===== config.mk =====
export PLATFORM = asap7
export DESIGN_NAME = msdap_out_tx
export DESIGN_NICKNAME = d
export VERILOG_FILES = /design/src/rtl/msdap_out_tx.sv
export SDC_FILE = /design/constraint.sdc
export NUM_CORES = 1
export LEC_CHECK = 0
export ABC_AREA = 1
export BUFFER_PORTS_ARGS = -buffer_cell BUFx2_ASAP7_75t_R
export CAP_MARGIN = 20
export CORE_MARGIN = 2.5
export CORE_UTILIZATION = 54
export CORNER = TC
export DETAILED_ROUTE_END_ITERATION = 16
export GPL_ROUTABILITY_DRIVEN = 0
export PLACE_DENSITY = 0.78
export SYNTH_ARGS = -nofsm -noshare
export SYNTH_HDL_FRONTEND = slang
export SYNTH_SLANG_ARGS = --single-unit

===== constraint.sdc =====
# times in ps, capacitances in fF
create_clock -name Sclk -period 250 [get_ports Sclk]
set_input_delay 12.5 -clock Sclk [delete_from_list [all_inputs] [get_ports Sclk]]
set_output_delay 12.5 -clock Sclk [all_outputs]
set_load 5 [all_outputs]

===== src/rtl/msdap_out_tx.sv =====
// MSDAP serial output transmitter: one-pair holding buffer feeding two MSB-first shift registers.
// Optional MSDAP_OUT_TX_UNDERRUN_EN: a Frame with an empty buffer sends a zero word and sets underrun.
module msdap_out_tx #(
  parameter int WIDTH = 40
) (
  input  logic             Sclk,
  input  logic             Reset,
  input  logic             Frame,
  input  logic             in_valid,
  output logic             in_ready,
  input  logic [WIDTH-1:0] DataL,
  input  logic [WIDTH-1:0] DataR,
  output logic             OutputL,
  output logic             OutputR,
  output logic             OutReady,
  output logic             underrun
);

  localparam int CW = (WIDTH > 1) ? $clog2(WIDTH) : 1;

  typedef enum logic {IDLE, SHIFT} state_e;

  state_e           state_q;
  logic [CW-1:0]    cnt_q;
  logic             buf_full_q;
  logic [WIDTH-1:0] buf_l_q, buf_r_q;
  logic [WIDTH-1:0] sh_l_q, sh_r_q;
  logic             out_l_q, out_r_q, out_rdy_q;
  logic             capture, start;
  logic [WIDTH-1:0] word_l, word_r;

  assign in_ready = !buf_full_q;
  assign capture  = in_valid && !buf_full_q;

`ifdef MSDAP_OUT_TX_UNDERRUN_EN
  logic underrun_q;
  // An empty buffer still starts a word, but the word is forced to zero.
  assign start    = Frame && (state_q == IDLE);
  assign word_l   = buf_full_q ? buf_l_q : '0;
  assign word_r   = buf_full_q ? buf_r_q : '0;
  assign underrun = underrun_q;
`else
  assign start    = Frame && (state_q == IDLE) && buf_full_q;
  assign word_l   = buf_l_q;
  assign word_r   = buf_r_q;
  assign underrun = 1'b0;
`endif

  assign OutputL  = out_l_q;
  assign OutputR  = out_r_q;
  assign OutReady = out_rdy_q;

  // NOTE: all state here is sequential, so every assignment uses <= to keep
  // the update order-independent across the block.
  always_ff @(posedge Sclk) begin
    if (Reset) begin
      // NOTE: buffer and shift registers are cleared too, so a reset leaves no
      // stale word that a later Frame could send.
      state_q    <= IDLE;
      cnt_q      <= '0;
      buf_full_q <= 1'b0;
      buf_l_q    <= '0;
      buf_r_q    <= '0;
      sh_l_q     <= '0;
      sh_r_q     <= '0;
      out_l_q    <= 1'b0;
      out_r_q    <= 1'b0;
      out_rdy_q  <= 1'b0;
`ifdef MSDAP_OUT_TX_UNDERRUN_EN
      underrun_q <= 1'b0;
`endif
    end else begin
      // Start sees the pre-edge buffer, so a pair captured this cycle is never bypassed.
      if (start) buf_full_q <= 1'b0;
      if (capture) begin
        buf_l_q    <= DataL;
        buf_r_q    <= DataR;
        buf_full_q <= 1'b1;
      end

      case (state_q)
        IDLE: begin
          if (start) begin
            state_q   <= SHIFT;
            cnt_q     <= '0;
            out_l_q   <= word_l[WIDTH-1];
            out_r_q   <= word_r[WIDTH-1];
            out_rdy_q <= 1'b1;
            sh_l_q    <= {word_l[WIDTH-2:0], 1'b0};
            sh_r_q    <= {word_r[WIDTH-2:0], 1'b0};
`ifdef MSDAP_OUT_TX_UNDERRUN_EN
            if (!buf_full_q) underrun_q <= 1'b1;
`endif
          end
        end
        SHIFT: begin
          if (cnt_q == CW'(WIDTH - 1)) begin
            state_q   <= IDLE;
            cnt_q     <= '0;
            out_l_q   <= 1'b0;
            out_r_q   <= 1'b0;
            out_rdy_q <= 1'b0;
          end else begin
            cnt_q   <= cnt_q + 1'b1;
            out_l_q <= sh_l_q[WIDTH-1];
            out_r_q <= sh_r_q[WIDTH-1];
            sh_l_q  <= {sh_l_q[WIDTH-2:0], 1'b0};
            sh_r_q  <= {sh_r_q[WIDTH-2:0], 1'b0};
          end
        end
        default: state_q <= IDLE;
      endcase
    end
  end

endmodule

Yosys cells after proc, flatten, opt, wreduce, memory -nomap -nowiden
Cells that the tools add are included.
{ "classes": {"add_sub_neg": 1, "n_eq_ne": 4, "muxes": 23, "bitwise_logic": 1, "reduce_logical": 7} }
{ "ops": {"columns": ["op", "count"], "rows": [
  ["$mux 40", 4],
  ["$pmux 40 s2", 2],
  ["$mux 6", 2],
  ["$pmux 6 s2", 1],
  ["$mux 1", 10],
  ["$pmux 1 s2", 4],
  ["$add 6x1->6 const B", 1],
  ["$eq 6x6->1 const B", 1],
  ["$ne 2x2->1 const B", 2],
  ["$reduce_and 2->1", 2],
  ["$logic_and 1x1->1", 3],
  ["$ne 2x1->1 const B", 1],
  ["$reduce_bool 2->1", 1],
  ["$logic_not 1->1", 1],
  ["$not 1->1", 1]
]} }
{ "word_totals": {"register_bits": 171, "input_bits": 84, "output_inout_bits": 5, "word_cells": 46} }

Logic depth before layout (Yosys ltp)
Gate-level depths: netlist of run 1.
{ "depth": {"word_depth": 5, "ltp_mapped": 8, "depth_no_buf": 6} }

Least setup slack after synthesis of run 1
Ideal clock, no wire load.
{ "synth_timing": {"kind": "reg2reg", "from": "register buf_full_q", "to": "register sh_r_q[27]", "setup_time_ps": 21.5, "arrival_ps": 241.4, "required_time_ps": 228.5, "setup_slack_ps": -12.9, "path_stages_with_launch": 8, "path_buffers": 1, "period_less_slack_ps": 262.9, "path_cell_list": "DFFHQNx1 INVx1 NAND2x2 NOR2x2 INVx3 BUFx2 NAND3x1 AOI21x1"} }
{ "synth_between": {"elab_chain_cells": 3} }
{ "synth_lines": {"columns": ["element", "line", "text"], "rows": [
  ["from (decl)", "25", "logic buf_full_q;"],
  ["from (signal assigned)", "61", "buf_full_q <= 1'b0;"],
  ["from (signal assigned)", "74", "if (start) buf_full_q <= 1'b0;"],
  ["from (signal assigned)", "78", "buf_full_q <= 1'b1;"],
  ["$logic_and 1x1->1", "43", "assign start = Frame && (state_q == IDLE) && buf_full_q;"],
  ["$ne 2x2->1 (no source line)", null, null],
  ["$reduce_and 2->1 (no source line)", null, null],
  ["to (signal assigned)", "90", "sh_r_q <= {word_r[WIDTH-2:0], 1'b0};"],
  ["to (signal assigned)", "108", "sh_r_q <= {sh_r_q[WIDTH-2:0], 1'b0};"],
  ["to (decl)", "27", "logic [WIDTH-1:0] sh_l_q, sh_r_q;"]
]} }
No other way between the ends.
A chain may end at the register's enable or synchronous reset.

Final worst setup path of run 1
{ "layout_timing": {"from": "register buf_full_q", "to": "register cnt_q[4]"} }
{ "layout_between": {"elab_chain_cells": 2} }
{ "layout_lines": {"columns": ["element", "line", "text"], "rows": [
  ["$logic_and 1x1->1", "43", null],
  ["$ne 2x2->1 (no source line)", null, null],
  ["to (signal assigned)", "104", "cnt_q <= cnt_q + 1'b1;"],
  ["to (decl)", "24", "logic [CW-1:0] cnt_q;"]
]} }
No other way between the ends.

==> results.txt, run 1 <==
Status - finished with violations
Failing checks - negative setup slack
Flops & latches, synth - 169
Crit Path Category - register to register
Min Tclk post-route - 285 ps
Worst-Margin Slew - 183 ps
Clock-pin slew on the worst setup and hold paths - 17 ps
P per Cell Area - 13,700 nW/µm²
CTS max path bufs - 2
Clk sinks - 169
GR Util M2 - 15.3%
Fin worst setup slack - -34.7 ps
Instance area at placement - 134 µm²
Final Hold Fails - 0
GR Util M4 - 2.26%
Synth-to-Final Area Change - 26.8%
Syn_nets - 1,026
Warnings from Yosys - 1
DRT Pass-1 Iters - 4
GRT Util Overall - 7.29%
Share of post-route cells with drive strength above 1 - 40.2%
M3 Resource Use GR - 15.3%
Total power - 2.18 mW
Mapped Cells - 942
Clock Skews - 7.13 ps
Post-Syn Area - 126 µm²
Top-Level Pins - 89
WP depth - 6
Starting Density - 55.7%
Final Cycle Share - 114%
Critical path startpoint category - register
Fmax - 3.51 GHz
Pins Over Slew Limit - 0
DIE AREA - 411 µm²
Routed via count - 9,260
Inst Count DP - 1,088
CP required - 321 ps
Worst-skew pair later-pin latency - 87 ps
Post-DP HPWL - 1.47 mm
Gr busiest metal - M2
Crit-path cells - INVx2, NAND2x2, NOR2x2, BUFx24, OR3x1, AOI21x1
Worst VDD drop - 6720 µV
Nets@finish - 1,333
Pleak - 145 nW
Crit Path Max Fanout - 79
Die height - 20.3 µm
CP max stage cell - DFFHQNx2
Avg Inst Size Synth - 0.134 µm²
Total gr overflow - 0
CTS Buf Count - 17
Worst hold path class - input port to register
CP delay by family, top - simple AND/OR/NAND/NOR gates
Worst hold stages - 5
Core ar. - 226 µm²
Pre-CTS WS - 9.77 ps
Worst EP arrival - 355 ps
Crit end category - register
Drt total wl - 2.50 mm
Vias in the first global route - 8,651
Final core occ - 70.6%
Final hold slack - 6.25 ps
Netlist cell types - 28
Drc violations - 0
PortBufs - 87
Worst R2R Path Depth - 6
Largest net degree at the start of global routing - 80
H-tree Lvls - 4
Rel. slew slack - 42.8%
Post-synthesis sequential area ratio - 39.1%
CTS root buf - BUFx4
Final setup viols - 41
Final TNS setup - -496 ps
Ant diodes - 0
Site Rows - 55
DR WL/cell - 1.83 µm
Die width - 20.3 µm
First-pass GRT wire length - 4.04 mm
CTS tree - built
Initial DRC Count - 273
Vias per cell - 6.75
Max cap viols - 0
Delay of the slowest cell on the worst path - 64 ps
ANT nets after route - 0
Buffers and inverters on the worst path - 2
Design area - 160 µm²
Fin cells - 1,372
state kept, by name, summed over array words and instances, names as in the netlist:
name / cells
buf_l_q: 40
OutReady: 1
buf_r_q: 40
cnt_q: 6
buf_full_q: 1
sh_r_q: 39
OutputL: 1
state_q: 1
sh_l_q: 39
OutputR: 1
logic make-up (layout without fill, tap and decap cells):
logic type | Yosys count | after routing | share of synthesized area, %
AO/OA/AOI/OAI | 329 | 329 | 28.6
AND/OR/NAND/NOR | 263 | 263 | 23.2
flip-flops | 169 | 169 | 39.1
buffers and inverters | 179 | 499 | 8.94
other | 1 | 1 | 0.0347
XOR/XNOR | 1 | 1 | 0.127
worst paths after layout:
path | startpoint | endpoint | slack, ps
worst max-delay path | buf_full_q | cnt_q[4] | -35
worst min-delay path | Reset | sh_l_q[21] | 6
worst max register to register | buf_full_q | cnt_q[4] | -35
worst min register to register | sh_r_q[39] | OutputR | 69
cells in the mapped netlist:
cell type	instances	area, µm²
INVx1	89	3.89
OA211x2	82	9.56
BUFx3	17	1.49
INVx3	1	0.0729
BUFx6f	1	0.146
BUFx12f	2	0.525
AND3x1	1	0.0875
NAND2x2	2	0.292
TIELOx1	1	0.0437
BUFx5	1	0.117
OR3x1	3	0.262
AOI21x1	85	9.91
INVx4	1	0.0875
BUFx4f	1	0.117
AND4x1	2	0.204
AO21x1	79	6.91
NOR3x1	2	0.321
OR4x1	1	0.102
NAND2x1	92	8.05
NAND3x1	79	12.7
BUFx2	66	4.81
XOR2x2	1	0.160
AND2x2	1	0.0875
NOR2x2	2	0.292
DFFHQNx1	169	49.3
OA21x2	5	0.510
NOR2x1	78	6.82
OAI21x1	78	9.10
what timing repair did:
action	CTS	global route
setup buffers	0	3
endpoints found under the setup margin	0	79
gates resized for setup	0	8
hold endpoints to repair	136	11
hold buffers	225	22
cell usage in the layout (no fill, tap or decap), types with 5 or more instances in the layout:
master    netlist  routed
BUFx2          66     334
DFFHQNx1      169     167
NAND2x1        92      92
INVx1          89      87
AOI21x1        85      85
OA211x2        82      82
AO21x1         79      79
NAND3x1        79      79
NOR2x1         78      78
OAI21x1        78      78
BUFx10          0      20
BUFx6f          1      17
BUFx3          17      15
BUFx24          0       8
OA21x2          5       5
where the power goes:
group          leakage, nW  internal, mW  switching [mW]
combinational         97.3         0.210           0.217
sequential            37.8         0.868          0.0334
clock                 10.0         0.528           0.327
layer usage:
layer / wire (µm) / vias to the layer above
M7: 1 / -
M1: - / 3772
M4: 161 / 75
M5: 96 / 5
M6: 0 / 4
M2: 927 / 5041
M3: 1320 / 363
cell type report:
| class | instances | area [µm²] |
|---|---|---|
| tie | 1 | 0.0437 |
| multi-input combinational | 593 | 65.3 |
| clock buffer | 26 | 6.07 |
| timing repair buffer | 376 | 30.8 |
| inverter | 91 | 4.11 |
| tap | 110 | 3.21 |
| sequential | 169 | 49.3 |
| fill | 1043 | 66.4 |
| clock inverter | 6 | 0.831 |
worst min-delay path, stage by stage:
cell and delay, ps:
BUFx2 13, BUFx2 17, BUFx4 27, BUFx2 24, AOI21x1 9
No activity file was read; power rests on OpenSTA's default activity.
==> run 2, diff against run 1 <==
--- a/config.mk
+++ b/config.mk
@@ -11,3 +11,3 @@
 export CORE_MARGIN = 2.5
-export CORE_UTILIZATION = 54
+export CORE_UTILIZATION = 25
 export CORNER = TC
@@ -15,3 +15,2 @@
 export GPL_ROUTABILITY_DRIVEN = 0
-export PLACE_DENSITY = 0.78
 export SYNTH_ARGS = -nofsm -noshare
--- a/constraint.sdc
+++ b/constraint.sdc
@@ -4,2 +4,2 @@
 set_output_delay 12.5 -clock Sclk [all_outputs]
-set_load 5 [all_outputs]
+set_load 1 [all_outputs]
==> run 2 against run 1 <==
The flow still finishes with violations (negative setup slack). Final area grew 3.6%. Critical path depth is 1 higher. Combinational power rose by 2%. Cell count up 4.0%. Routed wire length is 8.3% higher. Global-route usage is 3.0 points lower. Core utilization down 37 points. Sequential share of layout area is 1.1 points lower. Worst hold slack got worse by 4.7 ps. Critical path type unchanged. Critical endpoint is now sh_r_q[30].
==> results.txt, run 2 (synthesis gave the netlist of run 1 again) <==
Status - finished with violations
Failing checks - negative setup slack
Total gr overflow - 0
Crit end category - register
Clk sinks - 169
Final core occ - 33.4%
Worst VDD drop - 6520 µV
Site Rows - 82
Most frequent cells in the layout - 328 x BUFx2, 168 x DFFHQNx1, 92 x NAND2x1, 87 x INVx1, 85 x AOI21x1
Nets@finish - 1,334
Vias per cell - 6.38
Fin worst setup slack - -24.2 ps
M3 WL - 1.36 mm
Final Hold Fails - 0
Largest net degree at the start of global routing - 80
Top flop regs - buf_l_q (40), buf_r_q (40)
Worst hold path class - input port to register
Vias in the first global route - 8,784
Fmax - 3.65 GHz
CTS Buf Count - 17
CTS tree - built
CP delay by family, top - flip-flops
Max cap viols - 0
P per Cell Area - 14,300 nW/µm²
Die height - 27.4 µm
Total power - 2.37 mW
Starting Density - 25.4%
Pins Over Slew Limit - 0
CTS root buf - BUFx8
Buffers and inverters on the worst path - 3
CP required - 310 ps
First-pass GRT wire length - 4.30 mm
Worst-skew pair later-pin latency - 81 ps
Routed via count - 9,104
ANT nets after route - 0
CP max stage cell - DFFHQNx1
CTS max path bufs - 2
Top-Level Pins - 89
DRT Pass-1 Iters - 3
Drt total wl - 2.71 mm
DR WL/cell - 1.90 µm
Post-DP HPWL - 1.73 mm
Drc violations - 0
Die width - 27.4 µm
GRT Util Overall - 4.31%
Final setup viols - 53
Worst EP arrival - 334 ps
PortBufs - 87
Rel. slew slack - 50.4%
RSZ-0062 raised after global routing - yes
Design area - 166 µm²
Ant diodes - 0
Share of post-route cells with drive strength above 1 - 41.6%
Crit Path Category - register to register
Filler cells - 2,177
Commonest non-fill, non-tap cell in the layout - BUFx2
Initial DRC Count - 235
Crit Path Max Fanout - 56
Final Cycle Share - 110%
Min Tclk post-route - 274 ps
Clock-pin slew on the worst setup and hold paths - 14 ps
Instance area at placement - 135 µm²
DIE AREA - 753 µm²
Pleak - 152 nW
Core ar. - 495 µm²
M2 Routed Length - 1.07 mm
Clock Skews - 8.30 ps
Delay of the slowest cell on the worst path - 72 ps
Crit-path cells - INVx5, BUFx3, BUFx16f, NOR2x1, AO21x1, OAI21x1, AOI21x1
Worst-Margin Slew - 159 ps
DR WL M4 - 128 µm
Critical path startpoint category - register
H-tree Lvls - 4
Synth-to-Final Area Change - 31.4%
==> run 2: changes by cell type in the layout (fill, tap and decap cells not counted), sizes merged <==
cell	previous run	this run
INV	96	95
CKINVDC	1	2
BUF	402	403
==> run 2: what timing repair did <==
item	CTS	global route
endpoints found under the setup margin	0	81
setup buffers	0	8
hold buffers	236	5
endpoints found under the hold margin	89	4
gates resized for setup	0	46
==> run 2: cell type report <==
class	count	area, µm²	share of cell area, %
tap	164	4.78	2.89
sequential	169	49.3	29.8
tie	1	0.0437	0.0264
timing repair buffer	377	32.0	19.3
clock inverter	6	1.06	0.643
multi-input combinational	593	66.6	40.2
clock buffer	26	7.63	4.61
inverter	91	4.11	2.48
==> run 2: final timing paths <==
check,from,to,slack [ps],depth (start not counted)
min,DataL[1],buf_l_q[1],2,4
max reg2reg,state_q,sh_r_q[30],-24,7
max,state_q,sh_r_q[30],-24,7
min reg2reg,sh_r_q[39],OutputR,70,3
==> run 2: through the flow <==
stage               hold WS [ps]  setup WS, ps  TNS (ps)  instances
floorplan                   25.3          7.27         0        942
global placement            43.1          4.93         0       1141
detailed placement          44.0          4.83         0       1141
CTS                        -33.5          2.05         0       1409
global route               0.164         -32.5     -1052       1427
finish                      1.55         -24.2      -469       1427
==> run 2: worst register-to-register path, delay by kind of cell (launching register included) <==
kind | cells | stage delay [ps]
AO/OA/AOI/OAI | 3 | 50
buffers and inverters | 3 | 68
flip-flops | 1 | 72
AND/OR/NAND/NOR | 1 | 64
==> run 2: metal layers <==
layer	vias to the layer above	GRT usage (%)	share of wire (%)
M7	-	0	0
M6	0	0	0
M5	0	1.90	5.4
M4	84	1.14	4.7
M3	285	8.76	50
M2	4963	9.13	39
M1	3772	-	-
==> run 2: power breakdown <==
part / internal, mW / switching, mW / total, mW
clock: 0.665 / 0.363 / 1.03
sequential: 0.873 / 0.0362 / 0.909
combinational: 0.219 / 0.218 / 0.437
==> run 3, diff against run 2 <==
- clock period: 250 -> 320 ps (I/O delays scaled with it)
==> run 3 against run 2 <==
The run now ends clean. Sequential power down 22%. Cell count down 2.4%. Global-route usage about the same. Worst hold slack better by 1.6 ps.
==> results.txt, run 3 (synthesis gave the netlist of run 1 again) <==
Pins Over Slew Limit - 0
Top flop regs - buf_l_q (40), buf_r_q (40)
CP required - 386 ps
Multi-input gate area - 65.3 µm²
Final hold slack - 3.11 ps
Clk sinks - 169
Largest net degree at the start of global routing - 85
Worst-Margin Slew - 162 ps
Final core occ - 32.0%
Vias in the first global route - 8,590
Min Tclk post-route - 306 ps
Filler cells - 2,239
DRT Pass-1 Iters - 4
Most frequent cells in the layout - 317 x BUFx2, 169 x DFFHQNx1, 92 x NAND2x1, 88 x INVx1, 85 x AOI21x1
Core ar. - 495 µm²
DIE AREA - 753 µm²
Rel. slew slack - 49.4%
Clock Skews - 9.41 ps
Synth-to-Final Area Change - 25.8%
CTS Buf Count - 17
Pre-CTS WS - 51.6 ps
Routed via count - 8,915
Pleak - 139 nW
First-pass GRT wire length - 4.27 mm
Post-cts sizing count - 0
PortBufs - 87
Final Hold Fails - 0
Crit Path Max Fanout - 28
Nets@finish - 1,300
Critical path startpoint category - register
Drc violations - 0
Share of post-route cells with drive strength above 1 - 38.3%
Top-Level Pins - 89
Crit Path Category - register to register
Site Rows - 82
Worst VDD drop - 4720 µV
Commonest non-fill, non-tap cell in the layout - BUFx2
Total power - 1.77 mW
CTS tree - built
Die width - 27.4 µm
Post-DP HPWL - 1.68 mm
Vias per cell - 6.40
Clock-pin slew on the worst setup and hold paths - 15 ps
CTS max path bufs - 2
Final Cycle Share - 95.6%
DR WL/cell - 1.92 µm
Ant diodes - 0
Fmax - 3.27 GHz
Final setup viols - 0
Worst hold path class - input port to register
P per Cell Area - 11,100 nW/µm²
Drt total wl - 2.68 mm
ANT nets after route - 0
Status - complete, no violations
Final TNS setup - 0 ps
Fin worst setup slack - 14.0 ps
CTS root buf - BUFx8
RSZ-0062 raised after global routing - no
Crit end category - register
Sequential standard cell area - 49.3 µm²
Max cap viols - 0
H-tree Lvls - 4
Total gr overflow - 0
Starting Density - 25.4%
Worst EP arrival - 372 ps
GRT Util Overall - 4.29%
Initial DRC Count - 190
Die height - 27.4 µm
Worst-skew pair later-pin latency - 83 ps
==> run 3: cell types whose count changed in the layout (fill, tap and decap cells not counted), moves of 3 or more <==
cell / change
BUFx12f: -3
NAND3x2: -3
NAND3x1: +3
BUFx2: -11
BUFx3: -8
NOR2x1: +15
BUFx24: -4
BUFx6f: -6
NOR2x2: -15
==> run 3: through the flow <==
stage | cell area (µm²) | instances
after detailed placement | 133 | 1128
after CTS | 157 | 1388
after global routing | 158 | 1393
final | 158 | 1393
after global placement | 133 | 1128
after floorplan | 126 | 942
==> run 3: worst paths after layout <==
check / from / endpoint / slack, ps / cells past startpoint
worst min register to register: buf_r_q[0] / sh_r_q[1] / 65 / 2
worst min-delay path: Frame / sh_r_q[1] / 3 / 5
worst max-delay path: buf_full_q / sh_r_q[29] / 14 / 7
worst max register to register: buf_full_q / sh_r_q[29] / 14 / 7
==> run 3: repair_timing <==
action / 4_1_cts / 5_1_grt
hold buffers: 228 / 3
endpoints found under the hold margin: 86 / 3
setup endpoints to repair: 0 / 31
setup buffers: 0 / 0
==> run 3: cell type report <==
type,count,area share (%)
clock inverters,11,1.00
multi-input cells,593,41.3
inverters,91,2.59
well taps,164,3.02
repair buffers,343,17.0
tie cells,1,0.0276
clock buffers,21,4.01
flip-flops and latches,169,31.1
==> run 3: critical path: stages, from the launching register on <==
cell	delay (ps)
DFFHQNx1	60
INVx1	22
NAND2x2	23
NOR2x2	19
BUFx10	32
BUFx24	44
OAI21x1	29
AOI21x1	14
==> run 3: report_power, final <==
group          total, mW  switching (mW)  leakage (nW)  internal, mW
Clock              0.743           0.298          11.5         0.445
Sequential         0.709          0.0277          37.7         0.681
Combinational      0.313           0.163          89.6         0.151
Total               1.77           0.488           139          1.28
==> run 3: layer usage <==
| layer | up-vias | routed length [µm] | track usage (%) |
|---|---|---|---|
| M7 | - | 0 | 0 |
| M1 | 3706 | - | - |
| M3 | 292 | 1330 | 8.59 |
| M6 | 0 | 0 | 0 |
| M4 | 108 | 127 | 1.09 |
| M2 | 4809 | 1080 | 9.32 |
| M5 | 0 | 145 | 1.88 |
